$ cat config.mk
export PLATFORM = ihp-sg13g2
export DESIGN_NAME = mult_div_unit
export DESIGN_NICKNAME = d
export VERILOG_FILES = /design/src/rtl/mips_pkg.sv /design/src/rtl/md_sign_fix.sv /design/src/rtl/mult_div_unit.sv
export SDC_FILE = /design/constraint.sdc
export NUM_CORES = 1
export LEC_CHECK = 0
export BUFFER_PORTS_ARGS = -buffer_cell sg13g2_buf_4
export CORE_MARGIN = 25
export CORE_UTILIZATION = 55
export CTS_BUF_LIST = sg13g2_buf_8
export DETAILED_ROUTE_END_ITERATION = 6
export GPL_TIMING_DRIVEN = 0
export PLACE_DENSITY = 0.89
export SYNTH_ARGS = -nofsm -noshare
export SYNTH_HDL_FRONTEND = slang
export SYNTH_SLANG_ARGS = --single-unit
$ cat constraint.sdc
create_clock -name Clk -period 3.9 [get_ports Clk]
set_clock_uncertainty 0.15 [all_clocks]
set_input_delay 0.975 -clock Clk [delete_from_list [all_inputs] [get_ports Clk]]
set_output_delay 0.975 -clock Clk [all_outputs]
set_load 0.05 [all_outputs]
$ cat src/rtl/mips_pkg.sv
// Shared MIPS core definitions used by the multiply/divide unit.
package mips_pkg;

    typedef enum logic [1:0] {
        MD_MULT  = 2'b00,
        MD_MULTU = 2'b01,
        MD_DIV   = 2'b10,
        MD_DIVU  = 2'b11
    } md_op_t;

    typedef enum logic [1:0] {
        IDLE = 2'b00,
        CALC = 2'b01,
        FIX  = 2'b10
    } md_state_t;

    localparam int unsigned MD_ITER = 32;

endpackage

$ cat src/rtl/md_sign_fix.sv
// Conditional two's-complement negate; serves as absolute value when
// neg_i is driven by the operand's sign bit.
module md_sign_fix #(
    parameter int unsigned WIDTH = 32
) (
    input  logic [WIDTH-1:0] value_i,
    input  logic             neg_i,
    output logic [WIDTH-1:0] value_o
);

    always_comb begin
        value_o = value_i;
        if (neg_i) begin
            value_o = (~value_i) + WIDTH'(1);
        end
    end

endmodule

$ cat src/rtl/mult_div_unit.sv
// Multi-cycle MULT/MULTU/DIV/DIVU unit with architectural HI/LO registers.
// Unsigned iterative core on operand magnitudes, signs applied in FIX.
module mult_div_unit
    import mips_pkg::*;
#(
    parameter int unsigned WIDTH = 32
) (
    input  logic             Clk,
    input  logic             Reset,
    input  logic             Start,
    input  logic [1:0]       Op,
    input  logic [WIDTH-1:0] SrcA,
    input  logic [WIDTH-1:0] SrcB,
    input  logic             HiWe,
    input  logic             LoWe,
    input  logic [WIDTH-1:0] WriteData,
    output logic [WIDTH-1:0] Hi,
    output logic [WIDTH-1:0] Lo,
    output logic             Busy,
    output logic             Done
);

    localparam int unsigned      CNT_W    = $clog2(MD_ITER);
    localparam logic [CNT_W-1:0] CNT_LAST = CNT_W'(MD_ITER - 1);

    md_state_t          state_q, state_d;
    md_op_t             op_q, op_d;
    logic [CNT_W-1:0]   cnt_q, cnt_d;
    logic [WIDTH-1:0]   mag_a_q, mag_a_d;
    logic [WIDTH-1:0]   mag_b_q, mag_b_d;
    logic [WIDTH-1:0]   srca_q, srca_d;
    logic               neg_a_q, neg_a_d;
    logic               neg_b_q, neg_b_d;
    logic [2*WIDTH-1:0] acc_q, acc_d;
    logic [WIDTH-1:0]   rem_q, rem_d;
    logic [WIDTH-1:0]   hi_q, hi_d;
    logic [WIDTH-1:0]   lo_q, lo_d;
    logic               busy_q, busy_d;
    logic               done_q, done_d;

    md_op_t             op_in;
    logic               signed_in;
    logic               in_neg_a;
    logic               in_neg_b;
    logic [WIDTH-1:0]   abs_a;
    logic [WIDTH-1:0]   abs_b;
    logic               is_mul_q;
    logic               div_zero;
    logic [WIDTH:0]     mul_sum;
    logic [WIDTH:0]     div_shift;
    logic [WIDTH:0]     div_diff;
    logic [2*WIDTH-1:0] prod_fixed;
    logic [WIDTH-1:0]   quo_fixed;
    logic [WIDTH-1:0]   rem_fixed;

    assign op_in     = md_op_t'(Op);
    assign signed_in = (op_in == MD_MULT) || (op_in == MD_DIV);
    assign in_neg_a  = signed_in & SrcA[WIDTH-1];
    assign in_neg_b  = signed_in & SrcB[WIDTH-1];
    assign is_mul_q  = (op_q == MD_MULT) || (op_q == MD_MULTU);
    assign div_zero  = (mag_b_q == '0);

    md_sign_fix #(.WIDTH(WIDTH)) u_abs_a (
        .value_i (SrcA),
        .neg_i   (in_neg_a),
        .value_o (abs_a)
    );

    md_sign_fix #(.WIDTH(WIDTH)) u_abs_b (
        .value_i (SrcB),
        .neg_i   (in_neg_b),
        .value_o (abs_b)
    );

    md_sign_fix #(.WIDTH(2*WIDTH)) u_fix_prod (
        .value_i (acc_q),
        .neg_i   (neg_a_q ^ neg_b_q),
        .value_o (prod_fixed)
    );

    md_sign_fix #(.WIDTH(WIDTH)) u_fix_quo (
        .value_i (acc_q[WIDTH-1:0]),
        .neg_i   (neg_a_q ^ neg_b_q),
        .value_o (quo_fixed)
    );

    md_sign_fix #(.WIDTH(WIDTH)) u_fix_rem (
        .value_i (rem_q),
        .neg_i   (neg_a_q),
        .value_o (rem_fixed)
    );

    // Multiply: acc holds {partial product, remaining multiplier bits}.
    // Divide: acc[WIDTH-1:0] shifts dividend bits out and quotient bits in;
    // the partial remainder is always below the divisor, so WIDTH bits hold
    // it between steps and the WIDTH+1-bit trial lives only in div_shift.
    always_comb begin
        mul_sum   = {1'b0, acc_q[2*WIDTH-1:WIDTH]}
                  + (acc_q[0] ? {1'b0, mag_a_q} : '0);
        div_shift = {rem_q, acc_q[WIDTH-1]};
        div_diff  = div_shift - {1'b0, mag_b_q};
    end

    always_comb begin
        state_d = state_q;
        op_d    = op_q;
        cnt_d   = cnt_q;
        mag_a_d = mag_a_q;
        mag_b_d = mag_b_q;
        srca_d  = srca_q;
        neg_a_d = neg_a_q;
        neg_b_d = neg_b_q;
        acc_d   = acc_q;
        rem_d   = rem_q;
        hi_d    = hi_q;
        lo_d    = lo_q;
        busy_d  = busy_q;
        done_d  = 1'b0;

        case (state_q)
            IDLE: begin
                if (Start) begin
                    op_d    = op_in;
                    mag_a_d = abs_a;
                    mag_b_d = abs_b;
                    srca_d  = SrcA;
                    neg_a_d = in_neg_a;
                    neg_b_d = in_neg_b;
                    cnt_d   = '0;
                    rem_d   = '0;
                    if ((op_in == MD_MULT) || (op_in == MD_MULTU)) begin
                        acc_d = {{WIDTH{1'b0}}, abs_b};
                    end else begin
                        acc_d = {{WIDTH{1'b0}}, abs_a};
                    end
                    busy_d  = 1'b1;
                    state_d = CALC;
                end else begin
                    if (HiWe) hi_d = WriteData;
                    if (LoWe) lo_d = WriteData;
                end
            end

            CALC: begin
                if (is_mul_q) begin
                    acc_d = {mul_sum, acc_q[WIDTH-1:1]};
                end else begin
                    acc_d = {acc_q[2*WIDTH-1:WIDTH], acc_q[WIDTH-2:0], ~div_diff[WIDTH]};
                    rem_d = div_diff[WIDTH] ? div_shift[WIDTH-1:0] : div_diff[WIDTH-1:0];
                end
                cnt_d = cnt_q + 1'b1;
                if (cnt_q == CNT_LAST) begin
                    state_d = FIX;
                end
            end

            FIX: begin
                if (is_mul_q) begin
                    hi_d = prod_fixed[2*WIDTH-1:WIDTH];
                    lo_d = prod_fixed[WIDTH-1:0];
                end else if (div_zero) begin
                    hi_d = srca_q;
                    lo_d = '1;
                end else begin
                    hi_d = rem_fixed;
                    lo_d = quo_fixed;
                end
                done_d  = 1'b1;
                busy_d  = 1'b0;
                state_d = IDLE;
            end

            default: begin
                busy_d  = 1'b0;
                state_d = IDLE;
            end
        endcase
    end

    always_ff @(posedge Clk or negedge Reset) begin
        if (!Reset) begin
            state_q <= IDLE;
            op_q    <= MD_MULT;
            cnt_q   <= '0;
            mag_a_q <= '0;
            mag_b_q <= '0;
            srca_q  <= '0;
            neg_a_q <= 1'b0;
            neg_b_q <= 1'b0;
            acc_q   <= '0;
            rem_q   <= '0;
            hi_q    <= '0;
            lo_q    <= '0;
            busy_q  <= 1'b0;
            done_q  <= 1'b0;
        end else begin
            state_q <= state_d;
            op_q    <= op_d;
            cnt_q   <= cnt_d;
            mag_a_q <= mag_a_d;
            mag_b_q <= mag_b_d;
            srca_q  <= srca_d;
            neg_a_q <= neg_a_d;
            neg_b_q <= neg_b_d;
            acc_q   <= acc_d;
            rem_q   <= rem_d;
            hi_q    <= hi_d;
            lo_q    <= lo_d;
            busy_q  <= busy_d;
            done_q  <= done_d;
        end
    end

    assign Hi   = hi_q;
    assign Lo   = lo_q;
    assign Busy = busy_q;
    assign Done = done_q;

endmodule
==> run_results.csv, run 1 <==
group,metric,value,unit
run_status,outcome,"finished with violations",
run_status,violations,"negative setup slack",
cts,cts_buffers,43,
sta,rsz0062_at_grt,"true",
setup_path,setup.worst_path.start_class,"register",
layout,fin_area,42500,um2
cts,clk_latency,290,ps
sta,maxSlewHeadroom,0.842,
sta,holdWs,141,ps
drt,wl_per_cell,37.4,um
sta,hold_viol,0,
synthesis,syn-num-nets,2660,
cts,root_buffer,"buf_8",
layout,fin_cells,3160,
synthesis,yosys.area.top_type,"dfrbpq_1",
setup_path,path_buf_inv,3,
placement,placed_cell_area,38900,um2
job,maxCapViolCount,0,
drt,drc_errors,0,
sta,fmax,223,MHz
drt,vias_per_cell,7.50,
setup_path,crit_path_max_incr_delay,250,ps
sta,setup_viol,49,
setup_path,r2r_slack,-590,ps
floorplanning,core_area,63000,um2
synthesis,syn-instance-count,2557,
cts,htreeDepth,3,
floorplanning,tap_cells,0,
sta,drv_fanout,0,
setup_path,crit_top_cell,"or4_1",
synthesis,yosysSeqAreaShare,0.371,
layout,drive_above_1_share,0.123,
floorplanning,die_area,92000,um2
floorplanning,rows,66,
grt,grt_max_degree,9,
setup_path,worst-path-max-fanout,3,
floorplanning,die_y,303,um
layout,final_core_util,0.675,
min_path,hold_path.class,"reg -> reg",
setup_path,crit_type,"reg -> reg",
pwr,p_leak,1630,nW
synthesis,yosysWarnings,1,
placement,place.gp.congestion,0.546,
pwr,ir_worst_vdd,7.51,mV
grt,grt_use_total,0.153,
synthesis,synth_cell_types,33,
layout,fillers,2738,
drt,dr.pass1.iters,5,
placement,dpl.hpwl,85.1,mm
cts,cts_sinks,267,
drt,vias,23710,
synthesis,synth_ff_type,"dfrbpq_1",
sta,period_needed,4490,ps
placement,io_buffers,154,
drt,first_iter_violations,3161,
synthesis,synthesis.area,35300,um2
floorplanning,chipWidth,303,um
drt,ant_nets,0,
synthesis,ys_top_cells_by_area,"dfrbpq_1, o21ai_1, nand2_1",
floorplanning,io_pins,169,
synthesis,synth_top_area_share,0.371,
sta,fin_ws,-588,ps
grt,antenna_found_initial,1,
sta,slew_violations,0,
layout,nets,3257,
drt,drt-total-wl,118,mm
sta,setup_tns,-17850,ps
cts,clkTransAtPathRegs,40,ps
synthesis,yosysMostFrequentCell,"nand2_1",
setup_path,arrival,4490,ps
sta,tightest_slew,397,ps
setup_path,cp-end-kind,"register",
setup_path,crit_family,"simple AND/OR/NAND/NOR gates",
cts,cts_tree,"done",
grt,grt_first_pass_wirelength,163,mm
synthesis,netlist_top_cells_count,"nand2_1, o21ai_1, buf_1",
synthesis,synth.avg_cell_area,13.8,um2
floorplanning,initial_core_util,0.560,
setup_path,cp_data_required_time,3910,ps
grt,grt_pass1_vias,20758,
pwr,powerDensity,426,nW/um2
layout,area_growth,20.5,%
cts,clockBufferDepth,3,
sta,fin_crit_sh,1.15,
grt,gr-total-overflow,0,
setup_path,cp_slowest_cell,"or4_1",
synthesis,synth-seq-cells,267,
placement,placedCellCount,2898,
[state kept, by name, summed over array words and instances (netlist names)]
name,count
acc_q,64
Hi,32
Lo,32
mag_a_q,32
mag_b_q,32
rem_q,32
srca_q,31
cnt_q,5
state_q,2
Busy,1
Done,1
neg_a_q,1
neg_b_q,1
op_q,1
[path summary, 6_finish.rpt]
check,startpoint,endpoint,cells after the start
hold / removal,Lo[4],Lo[4],2
max in group asynchronous,Reset,Lo[18],5
min in group asynchronous,Reset,rem_q[9],2
setup reg to reg,acc_q[2],Hi[31],27
setup / recovery,acc_q[2],Hi[31],27
hold reg to reg,Lo[4],Lo[4],2
[worst reg2reg max path, stage delays in order (launching register included)]
cell	delay, ps
dfrbpq_2	190
buf_8	70
or4_1	200
or4_1	190
or4_1	250
or4_1	220
or3_1	200
or4_1	200
nor4_2	120
nand4_1	180
buf_4	130
nor3_2	130
nand3_1	150
nor4_2	120
buf_2	130
and3_1	160
and2_2	140
nand2b_2	60
or4_1	190
nor3_2	130
nor2b_2	160
nor2b_2	170
nand2b_2	110
nor3_2	100
nor2_2	50
xnor2_1	110
o21ai_1	200
a221oi_1	140
[power breakdown]
group	switching [W]	internal, W
sequential	0.000437	0.00554
clock	0.000774	0.000929
combinational	0.00638	0.00407
total	0.00759	0.0105
[stage by stage]
| stage | setup WS (ps) | power [W] |
|---|---|---|
| after floorplan | -167 | 0.0119 |
| after global placement | -911 | 0.0141 |
| after detailed placement | -1000 | 0.0148 |
| after CTS | -560 | 0.0172 |
| after global routing | -789 | 0.0188 |
| final | -588 | 0.0181 |
[cell usage in the layout (no fill, tap or decap), types with 2 or more instances in the layout]
cell type  netlist  routed
a21o_1          44      44
a21oi_1        141     127
a21oi_2          0      14
a221oi_1        77      77
a22oi_1         21      21
and2_1          34      32
and2_2           0       2
and3_1          11      10
buf_1          277     651
buf_16           0       5
buf_2           21      34
buf_4           22     164
buf_8            3      70
dfrbpq_1       267     259
dfrbpq_2         0       8
inv_1           98      98
mux2_1          76      76
nand2_1        352     325
nand2_2          0      27
nand2b_1        55      54
nand2b_2         2       3
nand3_1         57      57
nand3b_1        11      11
nand4_1         19      19
nor2_1         197     182
nor2_2           0      15
nor2b_1         37      32
nor2b_2          2       7
nor3_1          57      35
nor3_2           4      26
nor4_1          19      10
nor4_2           3      12
o21ai_1        332     332
or2_1           24      24
or3_1            5       5
or4_1            8       8
xnor2_1        174     174
xor2_1         106     106
[area by class of cell]
cell class / instances / area [um2] / share of cell area
Antenna cell: 1 / 5.44 / 0.000128
Timing Repair Buffer: 570 / 5640 / 0.133
Clock inverter: 1 / 10.9 / 0.000256
Inverter: 98 / 533 / 0.0125
Multi-Input combinational cell: 1869 / 19600 / 0.461
Sequential cell: 267 / 13100 / 0.308
Clock buffer: 49 / 1160 / 0.0272
Buffer: 305 / 2500 / 0.0587
[cells by family (layout without fill, tap and decap cells)]
logic type,after synthesis,in the layout,share of synthesized area
and+or+nand+nor,898,898,0.211
AOI/OAI and AO/OA,615,615,0.176
buffers and inverters,421,1023,0.0885
xor gates and xnor gates,280,280,0.115
DFF,267,267,0.371
muxes,76,76,0.0391
other,0,1,0
[what timing repair did]
action                                  CTS  global route
pin swaps                                71            99
gates resized for setup                  94            83
hold buffers                              0             0
setup buffers                           178           112
endpoints found under the setup margin   71            71
[per-layer routing]
layer / track usage / part of all wire / routed length, um
Metal5: 0.00410 / 0.019 / 2270
Metal4: 0.0425 / 0.19 / 21900
Metal3: 0.224 / 0.39 / 46700
Metal2: 0.362 / 0.40 / 47500
Power figures use the tool's default switching activity.
==> run 2: changes to the inputs <==
Settings changed: CORE_ASPECT_RATIO set to 1.4.
==> run 2 against run 1 <==
Effect of this change: the run still ends with negative setup slack unresolved; utilization shrank 1.2 points; total power shrank 2.7%; combinational power shrank 4%; highest routed layer unchanged; non-clock buffer count shrank 69; sequential power shrank 0.7%; final cell count shrank 2.2%; sequential share of layout area grew 0.54 points.
==> run_results.csv, run 2 (synthesis gave the netlist of run 1 again) <==
group,metric,value,unit
run_status,outcome,"finished with violations",
run_status,violations,"negative setup slack",
setup_path,cp_data_required_time,3920,ps
sta,drv_fanout,0,
layout,antenna_cells,0,
drt,drc_errors,0,
layout,final_cell_mix,"buf_1, o21ai_1, nand2_1",
sta,rsz0062_at_grt,"true",
drt,ant_nets,0,
floorplanning,initial_core_util,0.560,
grt,grt_first_pass_wirelength,154,mm
sta,setup_viol,47,
drt,first_iter_violations,2552,
cts,postCtsHoldBufs,0,
drt,vias_per_cell,7.19,
layout,drive_above_1_share,0.119,
floorplanning,rows,78,
grt,antenna_found_initial,0,
setup_path,r2r_slack,-560,ps
setup_path,crit_path_max_incr_delay,220,ps
placement,dp_worst_setup_slack,-824,ps
placement,dpl.hpwl,83.3,mm
setup_path,r2r_end,"rem_q[5]",
drt,drt-total-wl,108,mm
placement,io_buffers,154,
grt,grt_pass1_vias,19874,
grt,grt_max_degree,9,
min_path,hp-start,"Hi[7]",
placement,place.gp.congestion,0.580,
cts,cts_tree,"done",
layout,fin_area,41800,um2
drt,vias,22215,
min_path,min_path_cells,2,
setup_path,crit_top_cell,"buf_2",
cts,clockBufferDepth,3,
floorplanning,die_area,92400,um2
layout,ff_latch_area,13100,um2
sta,fmax,224,MHz
sta,slew_violations,0,
cts,clk_latency,310,ps
setup_path,crit_type,"reg -> reg",
pwr,ir_worst_vdd,5.33,mV
setup_path,cp-end-kind,"register",
setup_path,arrival,4490,ps
setup_path,r2r-start,"mag_b_q[1]",
layout,area_growth,18.4,%
sta,fin_crit_sh,1.14,
layout,top_register,"acc_q",
sta,period_needed,4460,ps
cts,root_buffer,"buf_8",
layout,nets,3188,
layout,fillers,2968,
sta,hold_viol,0,
pwr,powerDensity,422,nW/um2
layout,largest_reg_flops,64,
job,maxCapViolCount,0,
drt,wl_per_cell,34.8,um
floorplanning,core_area,63000,um2
placement,placed_cell_area,38900,um2
setup_path,cp_slowest_cell,"a221oi_1",
layout,multi_input_area,19500,um2
min_path,hold_end,"Hi[7]",
cts,htreeDepth,3,
setup_path,worst-path-max-fanout,5,
drt,dr.pass1.iters,5,
sta,maxSlewHeadroom,0.858,
sta,tightest_slew,357,ps
cts,cts_sinks,267,
grt,gr-total-overflow,0,
setup_path,reg2regPathDepth,32,
floorplanning,io_pins,169,
layout,final_common_cell,"buf_1",
sta,setup_tns,-18990,ps
floorplanning,die_y,350,um
floorplanning,tap_cells,0,
pwr,p_leak,1630,nW
min_path,hold_path.class,"reg -> reg",
grt,grt_use_total,0.148,
setup_path,setup.worst_path.start_class,"register",
floorplanning,chipWidth,264,um
cts,cts_buffers,43,
sta,fin_ws,-563,ps
cts,clkTransAtPathRegs,30,ps
==> run 2: cell count changes in the layout (fill, tap and decap cells not counted), moves of 3 or more <==
cell / before / now
buf_1: 651 / 590
buf_8: 70 / 63
nand2_1: 325 / 330
nand2_2: 27 / 22
nor2_1: 182 / 185
nor2_2: 15 / 12
nor3_1: 35 / 38
nor3_2: 26 / 23
==> run 2: worst max path at each step <==
stage                     slack [ps]  endpoint  cells past startpoint       start
after CTS                       -420    Hi[31]                     29    acc_q[2]
after global placement          -700    Hi[31]                     32    acc_q[0]
after floorplan                 -170    Hi[31]                     32    acc_q[0]
final                           -560  rem_q[5]                     32  mag_b_q[1]
after detailed placement        -820    Hi[31]                     32    acc_q[0]
after global routing            -780  rem_q[5]                     32  mag_b_q[1]
==> run 2: layout make-up <==
type	instances	area share
Multi-Input combinational cell	1869	0.467
Buffer	309	0.0602
Sequential cell	267	0.313
Timing Repair Buffer	497	0.119
Inverter	98	0.0128
Clock buffer	49	0.0276
Clock inverter	1	0.000260
==> run 2: critical path: cells and delay by family, from the launching register on <==
family / cells / cell delay [ps]
and+or+nand+nor: 13 / 1480
AOI/OAI and AO/OA: 9 / 1280
buffers and inverters: 8 / 950
xor gates and xnor gates: 2 / 280
DFF: 1 / 170
==> run 2: repair_timing <==
action,in CTS,in global routing
pin swaps,58,103
gates resized for setup,62,77
setup endpoints to repair,65,72
setup buffers,112,90
==> run 2: through the flow <==
stage,utilization,instances,hold slack [ps],total power [W]
after floorplan,-,2557,113,0.0119
after global placement,0.596,2711,124,0.0140
after detailed placement,0.618,2900,131,0.0147
after CTS,0.655,3057,140,0.0168
after global routing,0.664,3090,147,0.0184
final,0.664,3090,139,0.0176
==> run 2: report_power, final <==
group	switching, W	internal [W]
logic	0.00602	0.00401
clock network	0.000756	0.000928
registers	0.000390	0.00554
total	0.00716	0.0105
==> run 2: per-layer routing <==
metal   vias to the layer above  global-route usage  wire [um]
Metal1                     9807                   -          -
Metal2                    10248               0.365      46900
Metal3                     2066               0.191      39500
Metal4                       94              0.0593      20700
Metal5                        -            0.000301        428
==> run 3: changes to the inputs <==
Settings changed: MAX_ROUTING_LAYER set to Metal4.
==> run 3 against run 2 <==
Effect of this change: the flow still finishes with violations (negative setup slack); global-route usage grew 5.7 points; final cell count about the same; via count up 0.47%; worst setup slack better by 27 ps; die area unchanged; total power rose by 0.30%; clock power is essentially flat; non-clock buffer count increased by 3; sequential share of layout area about the same; clock-buffer cell count did not move; combinational power hardly changed; highest routed layer is now Metal4.
==> run_results.csv, run 3 (synthesis gave the netlist of run 1 again) <==
group,metric,value,unit
run_status,outcome,"finished with violations",
run_status,violations,"negative setup slack",
drt,metal2_length,47.0,mm
cts,clk_latency,310,ps
sta,fin_crit_sh,1.14,
setup_path,cp_data_required_time,3920,ps
pwr,clkPwrFrac,0.095,
layout,area_growth,18.5,%
layout,largest_reg_flops,64,
job,maxCapViolCount,0,
cts,cts_buffers,43,
drt,dr.pass1.iters,5,
pwr,powerDensity,423,nW/um2
sta,period_needed,4440,ps
min_path,hold_end,"Hi[7]",
drt,wl_per_cell,35.1,um
drt,highest_layer,"Metal4",
setup_path,cp_slowest_cell,"a221oi_1",
setup_path,r2r-start,"acc_q[31]",
floorplanning,die_area,92400,um2
pwr,combPwrFrac,0.569,
floorplanning,chipWidth,264,um
floorplanning,tap_cells,0,
setup_path,reg2regPathDepth,32,
setup_path,cp-end-kind,"register",
floorplanning,core_area,63000,um2
setup_path,r2r_end,"rem_q[5]",
floorplanning,rows,78,
cts,cts_sinks,267,
layout,antenna_cells,0,
pwr,p_seq_frac,0.335,
layout,final_common_cell,"buf_1",
min_path,hp-start,"Hi[7]",
grt,grt_max_degree,9,
grt,grt_pass1_vias,19970,
sta,holdWs,137,ps
sta,fmax,225,MHz
floorplanning,die_y,350,um
drt,first_iter_violations,2760,
setup_path,crit_path_max_incr_delay,210,ps
pwr,total_power,0.0177,W
layout,final_cell_mix,"buf_1, o21ai_1, nand2_1",
placement,io_buffers,154,
pwr,p_sw,0.00722,W
sta,maxSlewHeadroom,0.851,
drt,drc_errors,0,
pwr,p_int,0.0105,W
sta,drv_fanout,0,
setup_path,setup.worst_path.start_class,"register",
setup_path,worst-path-max-fanout,7,
setup_path,r2r_slack,-540,ps
cts,clkTransAtPathRegs,30,ps
setup_path,crit_type,"reg -> reg",
drt,vias,22320,
sta,fin_ws,-536,ps
grt,grt_use_total,0.205,
placement,dpl.hpwl,83.3,mm
drt,wl_metal4,21.3,mm
layout,final_core_util,0.664,
pwr,ir_worst_vdd,6.03,mV
drt,drt-total-wl,108,mm
grt,antenna_found_initial,0,
floorplanning,initial_core_util,0.560,
drt,route.metal3.wl,40.2,mm
drt,ant_nets,0,
grt,grt_first_pass_wirelength,155,mm
cts,htreeDepth,3,
pwr,p_leak,1630,nW
sta,tightest_slew,374,ps
sta,slew_violations,0,
grt,gr-total-overflow,0,
cts,clockBufferDepth,3,
sta,rsz0062_at_grt,"true",
layout,drive_above_1_share,0.118,
min_path,hold_path.class,"reg -> reg",
setup_path,arrival,4460,ps
placement,place.gp.congestion,0.730,
pwr,p_sw_frac,0.408,
setup_path,critPathLaunch,"acc_q[31]",
cts,root_buffer,"buf_8",
layout,fillers,2967,
layout,top_register,"acc_q",
sta,setup_viol,50,
cts,cts_tree,"done",
floorplanning,io_pins,169,
min_path,min_path_cells,2,
layout,nets,3191,
drt,vias_per_cell,7.22,
sta,hold_viol,0,
sta,setup_tns,-18160,ps
==> run 3: cell count changes in the layout (fill, tap and decap cells not counted), sizes merged <==
cell	delta
buf	+3
==> run 3: how the worst max path moves through the flow <==
| stage | to | slack, ps | cells past startpoint |
|---|---|---|---|
| after global placement | Hi[31] | -700 | 32 |
| after global routing | rem_q[5] | -800 | 32 |
| after CTS | Hi[31] | -420 | 29 |
| after floorplan | Hi[31] | -170 | 32 |
| final | rem_q[5] | -540 | 32 |
| after detailed placement | Hi[31] | -820 | 32 |
==> run 3: cell type report <==
cell class / instances / area (um2) / share of cell area
clock buffer: 49 / 1160 / 0.0276
buffer: 309 / 2520 / 0.0602
timing repair buffer: 500 / 4980 / 0.119
inverter: 98 / 533 / 0.0128
multi-input combinational: 1869 / 19500 / 0.467
clock inverter: 1 / 10.9 / 0.000260
sequential: 267 / 13100 / 0.313
==> run 3: per-layer routing <==
metal	up-vias	track usage
Metal4	0	0.0581
Metal3	2307	0.192
Metal1	9793	-
Metal5	-	-
Metal2	10220	0.367
==> run 3: critical path, delay by kind of cell (launching register included) <==
kind	cells	cell delay, ps
AND/OR/NAND/NOR	13	1540
AO/OA/AOI/OAI	9	1220
buffers and inverters	8	920
XOR/XNOR	2	280
flip-flops	1	190
==> run 3: timing repair <==
action | in CTS | in global routing
setup endpoints to repair | 65 | 72
hold buffers | 0 | 0
setup buffers | 112 | 93
pin swaps | 58 | 104
resized for setup | 62 | 76
==> run 3: through the flow <==
stage          instance area [um2]  worst slack (ps)  std cells
6_report                     41800              -536       3093
2_1_floorplan                35300              -167       2557
4_1_cts                      41200              -423       3057
3_3_place_gp                 37500              -702       2711
3_5_place_dp                 38900              -824       2900
5_1_grt                      41800              -805       3093
==> run 3: power by group through the flow <==
stage                     clock [W]  sequential, W  combinational, W
final                       0.00169        0.00593            0.0101
after global routing        0.00176        0.00600            0.0107
after CTS                   0.00165        0.00589           0.00929
after detailed placement          0        0.00592           0.00875
after global placement            0        0.00589           0.00811
after floorplan                   0        0.00632           0.00558
